File: src/rtl/pipelined_barrel_shifter_pkg.sv
// Shared definitions for the pipelined barrel shifter: operation encodings
// and a small decode helper used by the top level and the shift levels.
package pipelined_barrel_shifter_pkg;

  typedef enum logic [1:0] {
    OP_SRL = 2'b00,
    OP_SRA = 2'b01,
    OP_SLL = 2'b10,
    OP_ROR = 2'b11
  } shift_op_e;

  // Left shifts are executed as right shifts on bit-reversed data.
  function automatic logic op_is_sll(input logic [1:0] op);
    return (op == OP_SLL);
  endfunction

endpackage

File: src/rtl/pipelined_barrel_shifter_shift_level.sv
// One combinational shift level: shifts right by AMT when en is set.
// Left shifts arrive here already bit-reversed, so only right-going
// movement is needed; the fill bits depend on the operation.
module shift_level
  import pipelined_barrel_shifter_pkg::*;
#(
  parameter int WIDTH = 32,
  parameter int AMT   = 1
) (
  input  logic [WIDTH-1:0] data,
  input  logic             en,
  input  logic [1:0]       op,
  input  logic             sign,
  output logic [WIDTH-1:0] result
);

  // Select the fill for the vacated upper bits and apply the shift.
  always_comb begin
    result = data;
    if (en) begin
      case (op)
        OP_ROR:  result = {data[AMT-1:0], data[WIDTH-1:AMT]};
        OP_SRA:  result = {{AMT{sign}}, data[WIDTH-1:AMT]};
        OP_SRL:  result = {{AMT{1'b0}}, data[WIDTH-1:AMT]};
        OP_SLL:  result = {{AMT{1'b0}}, data[WIDTH-1:AMT]};
        default: result = {{AMT{1'b0}}, data[WIDTH-1:AMT]};
      endcase
    end else begin
      result = data;
    end
  end

endmodule

File: src/rtl/pipelined_barrel_shifter.sv
// Multi-mode barrel shifter (SRL/SRA/SLL/ROR) built from log2(WIDTH)
// shift levels. With REG_LVL=1 every level is followed by a register;
// with REG_LVL=0 the levels are chained and only the output is registered.
// Stages form a valid/enable chain so empty stages fill under stall.
module pipelined_barrel_shifter
  import pipelined_barrel_shifter_pkg::*;
#(
  parameter int WIDTH   = 32,
  parameter int SHIFTW  = 5,
  parameter int REG_LVL = 1
) (
  input  logic              clk,
  input  logic              rst_n,
  input  logic              in_valid,
  output logic              in_ready,
  input  logic [WIDTH-1:0]  in_data,
  input  logic [SHIFTW-1:0] in_shamt,
  input  logic [1:0]        in_op,
  output logic              out_valid,
  input  logic              out_ready,
  output logic [WIDTH-1:0]  out_data,
  output logic              out_zero
);

  localparam int NSTG = (REG_LVL != 0) ? SHIFTW : 1;

  // Inputs and outputs of every shift level.
  logic [WIDTH-1:0]  lin_data_s  [SHIFTW];
  logic [WIDTH-1:0]  lout_data_s [SHIFTW];
  logic [SHIFTW-1:0] lin_shamt_s [SHIFTW];
  logic [1:0]        lin_op_s    [SHIFTW];
  logic              lin_sign_s  [SHIFTW];
  logic              lin_valid_s [SHIFTW];

  logic [NSTG:0]      en_s;
  logic [NSTG-1:0]    stg_v_s;
  logic [WIDTH-1:0]   entry_s;
  logic [WIDTH-1:0]   exit_s;
  logic               out_v_r;
  logic [WIDTH-1:0]   out_data_r;
  logic               out_zero_r;

  // Entry reversal for left shifts and exit reversal after the last level.
  always_comb begin
    entry_s = in_data;
    exit_s  = lout_data_s[SHIFTW-1];
    if (op_is_sll(in_op)) begin
      for (int i = 0; i < WIDTH; i++) entry_s[i] = in_data[WIDTH-1-i];
    end else begin
      entry_s = in_data;
    end
    if (op_is_sll(lin_op_s[SHIFTW-1])) begin
      for (int i = 0; i < WIDTH; i++) exit_s[i] = lout_data_s[SHIFTW-1][WIDTH-1-i];
    end else begin
      exit_s = lout_data_s[SHIFTW-1];
    end
  end

  // First level is always fed from the input port; the sign is captured here.
  assign lin_data_s[0]  = entry_s;
  assign lin_shamt_s[0] = in_shamt;
  assign lin_op_s[0]    = in_op;
  assign lin_sign_s[0]  = in_data[WIDTH-1];
  assign lin_valid_s[0] = in_valid;

  for (genvar k = 0; k < SHIFTW; k++) begin : g_lvl
    shift_level #(
      .WIDTH (WIDTH),
      .AMT   (2 ** k)
    ) u_level (
      .data   (lin_data_s[k]),
      .en     (lin_shamt_s[k][0]),
      .op     (lin_op_s[k]),
      .sign   (lin_sign_s[k]),
      .result (lout_data_s[k])
    );
  end

  if (REG_LVL != 0) begin : g_piped
    for (genvar k = 0; k < SHIFTW - 1; k++) begin : g_stage
      logic              v_r;
      logic [WIDTH-1:0]  data_r;
      logic [SHIFTW-1:0] shamt_r;
      logic [1:0]        op_r;
      logic              sign_r;

      // Stage register: take the level result when enabled, otherwise hold.
      always_ff @(posedge clk or negedge rst_n) begin
        if (!rst_n) begin
          v_r     <= 1'b0;
          data_r  <= {WIDTH{1'b0}};
          shamt_r <= {SHIFTW{1'b0}};
          op_r    <= 2'b00;
          sign_r  <= 1'b0;
        end else if (en_s[k]) begin
          v_r     <= lin_valid_s[k];
          data_r  <= lout_data_s[k];
          shamt_r <= lin_shamt_s[k] >> 1;
          op_r    <= lin_op_s[k];
          sign_r  <= lin_sign_s[k];
        end
      end

      assign stg_v_s[k]       = v_r;
      assign lin_data_s[k+1]  = data_r;
      assign lin_shamt_s[k+1] = shamt_r;
      assign lin_op_s[k+1]    = op_r;
      assign lin_sign_s[k+1]  = sign_r;
      assign lin_valid_s[k+1] = v_r;
    end
  end else begin : g_comb
    for (genvar k = 1; k < SHIFTW; k++) begin : g_chain
      assign lin_data_s[k]  = lout_data_s[k-1];
      assign lin_shamt_s[k] = in_shamt >> k;
      assign lin_op_s[k]    = in_op;
      assign lin_sign_s[k]  = in_data[WIDTH-1];
      assign lin_valid_s[k] = in_valid;
    end
  end

  assign stg_v_s[NSTG-1] = out_v_r;

  // Enable chain from the output back to the input: a stage moves when it is
  // empty or when the stage after it moves.
  always_comb begin
    en_s       = {(NSTG+1){1'b0}};
    en_s[NSTG] = out_ready;
    for (int k = NSTG - 1; k >= 0; k--) begin
      en_s[k] = !stg_v_s[k] || en_s[k+1];
    end
  end

  // Output stage: registered result and zero flag, held while stalled.
  always_ff @(posedge clk or negedge rst_n) begin
    if (!rst_n) begin
      out_v_r    <= 1'b0;
      out_data_r <= {WIDTH{1'b0}};
      out_zero_r <= 1'b1;
    end else if (en_s[NSTG-1]) begin
      out_v_r    <= lin_valid_s[SHIFTW-1];
      out_data_r <= exit_s;
      out_zero_r <= (exit_s == {WIDTH{1'b0}});
    end
  end

  assign in_ready  = en_s[0];
  assign out_valid = out_v_r;
  assign out_data  = out_data_r;
  assign out_zero  = out_zero_r;

endmodule

File: config.mk
export PLATFORM = asap7
export DESIGN_NAME = pipelined_barrel_shifter
export DESIGN_NICKNAME = d
export VERILOG_FILES = /design/src/rtl/pipelined_barrel_shifter_pkg.sv /design/src/rtl/pipelined_barrel_shifter_shift_level.sv /design/src/rtl/pipelined_barrel_shifter.sv
export SDC_FILE = /design/constraint.sdc
export NUM_CORES = 1
export LEC_CHECK = 0
export ABC_AREA = 1
export BUFFER_PORTS_ARGS = -buffer_cell BUFx2_ASAP7_75t_R
export CAP_MARGIN = 40
export CORE_ASPECT_RATIO = 0.5
export CORE_MARGIN = 2
export CORE_UTILIZATION = 45
export CORNER = BC
export CTS_CLUSTER_SIZE = 16
export DETAILED_ROUTE_END_ITERATION = 7
export GPL_TIMING_DRIVEN = 0
export HOLD_SLACK_MARGIN = 12.0
export MAX_ROUTING_LAYER = M5
export SETUP_SLACK_MARGIN = 30.0
export SYNTH_ARGS = -nofsm -noshare
export SYNTH_HDL_FRONTEND = slang
export SYNTH_SLANG_ARGS = --single-unit
File: constraint.sdc
# times in ps, capacitances in fF
create_clock -name clk -period 280 [get_ports clk]
set_input_delay 56 -clock clk [delete_from_list [all_inputs] [get_ports clk]]
set_output_delay 56 -clock clk [all_outputs]
set_load 2 [all_outputs]
==> results.md <==
- Crit path top cell by count: NOR2x2
- CTS Sinks: 188
- Peak supply drop: 11.9 mV
- Failing checks: setup timing
- Leak Pwr: 90.6 nW
- Layout area overhead: 17.3%
- Final setup viols: 1
- Maxcap violations: 0
- Die Ht: 17.4 um
- CP Data Required Time: 224 ps
- Simple-Gate Fraction of Synth Area: 21.6%
- Clk pwr share: 22.7%
- Compound-cell area share of the yosys netlist: 26.2%
- R2r startpoint: g_piped.g_stage[3].op_r[0]
- Setup crit end kind: output port
- Reg2Reg Depth: 11
- P_sw: 1.89 mW
- Total CTS buffers: 17
- Post-synth top cells: AO21x1, DFFASRHQNx1, INVx1
- Xor-xnor portion of the synthesized cell area: 0%
- CP Class: reg2out
- Asr flop ratio synth: 100%
- Clk root buf: BUFx8
- Synth top area share: 44.0%
- Largest family of logic cells by synthesized area: compound AO/OA/AOI/OAI gates
- Cell Count, Final, Fillers Out: 1693
- PortBufs: 77
- WL/cell: 2.02 um
- First-pass GRT wire length: 5450 um
- Sequential Power Share: 33.9%
- Pwr dens: 25700 mW/mm2
- Share of cells above drive strength 1: 25.4%
- Final Core Density: 53.7%
- Fin nets: 1600
- Final slew viol count: 0
- R2r endpoint: out_zero
- Placed inst area: 180 um2
- Reg-to-reg slack, setup: 46 ps
- Comb power frac: 43.4%
- Hpwl dp: 2780 um
- RSZ-0062 raised after global routing: true
- Cell Rows: 49
- Vias after detailed routing: 11300
- Sequential element share of the synthesized area: 44.0%
- Clk_skew: 7.00 ps
- Antenna diodes: 0
- Final worst path period share: 101%
- Clock buffer depth: 2
- Via/cell ratio: 6.65
- GPL Wtd Cong: 0.623
- Final WL: 3420 um
- Final hold vios: 0
- H-tree depth: 4
- ANT nets after route: 0
- Residual DRC count: 0
- Post-synthesis adder-cell area fraction: 0%
- # IOs: 78
- Worst path arrival time: 225 ps
- Status: finished, violations left
- Most instantiated library cell after synthesis: AO21x1
- Worst relative slew slack: 47.5%
- TritonCTS clock tree: done
- Max Freq: 3.55 GHz
- Syn Area/Cell: 0.129 um2
- Violation count after the first detailed-routing iteration: 236
- Crit path max fanout: 3
- DP Cell Count: 1644
- Clock latency at the later pin of the worst-skew pair: 63 ps
- Die area: 537 um2
- Post-route worst setup slack: -1.46 ps
- All-Layer GR Usage: 10.1%
- Worst hold path class: in2async
- GRT overflow: 0
- Startpoint types: register
- Core area: 354 um2
- Worst-path cell chain: NOR2x2, NAND2x2, NOR2x2, NAND2x2, NOR2x2, INVx2, BUFx6f, BUFx12f, BUFx6f
- Fin Setup TNS: -1.46 ps
- Post-Synthesis Cells: 1255
- Syn Std Cell Area: 162 um2
- YS warnings: 1
- Crit path largest cell delay: 48 ps
- Clock period minus worst slack: 281 ps
- Worst Max-Slew Pin Slew: 168 ps
- Most used DFF post-synth: DFFASRHQNx1
- First drt pass iteration count: 4
- Die Wd: 30.8 um
- Initial Utilization: 45.7%
- Flops & latches, synth: 188
- Switching share of power: 38.7%
- Slowest cell on crit path: DFFASRHQNx1
- Internal power: 2.99 mW
- Clock slew seen by the registers of the worst setup and hold paths: 13 ps
- Largest net degree at the start of global routing: 79
- Post-synth top area cell: DFFASRHQNx1
- Synth top area cells: DFFASRHQNx1, AO21x1, NOR2x1
- Final Instance Area: 190 um2
- Vias in the first global route: 10700
- Distinct cells, synth: 23
==> kinds of logic (layout without fill, tap and decap cells) <==
kind of cell,count (synthesis),count (layout)
other cells,1,188
simple gates,395,395
flops,188,188
buf+inv,239,367
compound gates,432,432
==> worst max path at each step <==
stage	startpoint	to	slack, ps	depth (start not counted)
2_1_floorplan	out_ready	in_ready	43	8
3_3_place_gp	rst_n	out_zero	-75	1
3_5_place_dp	out_ready	in_ready	-15	10
4_1_cts	out_valid	in_ready	-3	9
5_1_grt	out_valid	in_ready	-10	9
6_report	out_valid	in_ready	-1	9
==> stage by stage <==
step                power, mW  worst slack [ps]  hold slack, ps
CTS                      4.90             -2.97            16.3
global route             5.06             -9.99            15.3
detailed placement       3.78             -15.4            38.3
floorplan                3.39              43.1            30.2
global placement         3.77             -75.1            38.2
finish                   4.88             -1.46            12.6
==> layout by cell type (no fill, tap or decap), types with 3 or more instances in the layout <==
cell type     count
AND2x2          110
AND3x1           60
BUFx12            3
AO32x1            7
NOR2x1          129
OA21x2           14
BUFx16f          18
BUFx2           163
INVx1           147
OR2x2             3
OAI22x1           8
AOI21x1          64
OA211x2          46
NAND2x1          84
BUFx6f            3
CKINVDCx5p33      3
INVx2             3
OAI21x1          23
AO21x1          270
NOR2x2            4
TIEHIx1         188
DFFASRHQNx1     188
BUFx3            16
==> sequential cells by signal (all words and copies together) (netlist names) <==
register and flops:
out_valid 1, g_piped.g_stage.data_r 128, g_piped.g_stage.v_r 4, g_piped.g_stage.sign_r 4, g_piped.g_stage.shamt_r 10, g_piped.g_stage.op_r 8
out_zero 1, out_data 32
==> critical path: cells and delay by family, from the launching register on <==
kind                   cells  cell delay, ps
buffers and inverters      4              45
flip-flops                 1              48
AND/OR/NAND/NOR            5              66
==> area by class of cell <==
type / count / area (um2)
multi-input combinational: 827 / 77.5
tie: 188 / 8.22
tap: 123 / 3.59
clock buffer: 21 / 6.08
timing repair buffer: 96 / 7.76
fill: 1965 / 164
buffer: 89 / 6.90
sequential: 188 / 71.3
inverter: 150 / 6.60
clock inverter: 11 / 2.19
==> power groups by stage <==
stage | registers, mW | clock network [mW] | logic [mW]
6_report | 1.65 | 1.11 | 2.12
5_1_grt | 1.67 | 1.15 | 2.23
4_1_cts | 1.65 | 1.12 | 2.13
3_5_place_dp | 1.67 | 0 | 2.11
3_3_place_gp | 1.68 | 0 | 2.09
2_1_floorplan | 1.63 | 0 | 1.76
==> metal layers <==
layer  vias up  global-route usage (%)  routed length (um)
M7           -                       -                   0
M6           0                       -                   0
M5           0                    1.43                  74
M4          58                    2.55                 231
M3         429                    16.1                1710
M2        6250                    17.6                1400
M1        4515                       -                   -
==> repair_timing <==
item	4_1_cts	5_1_grt
setup endpoints to repair	1	1
endpoints found under the hold margin	10	0
hold buffers	6	0
pin swaps	3	3
setup buffers	10	1
gates resized for setup	9	0
Power figures use the tool's default switching activity.
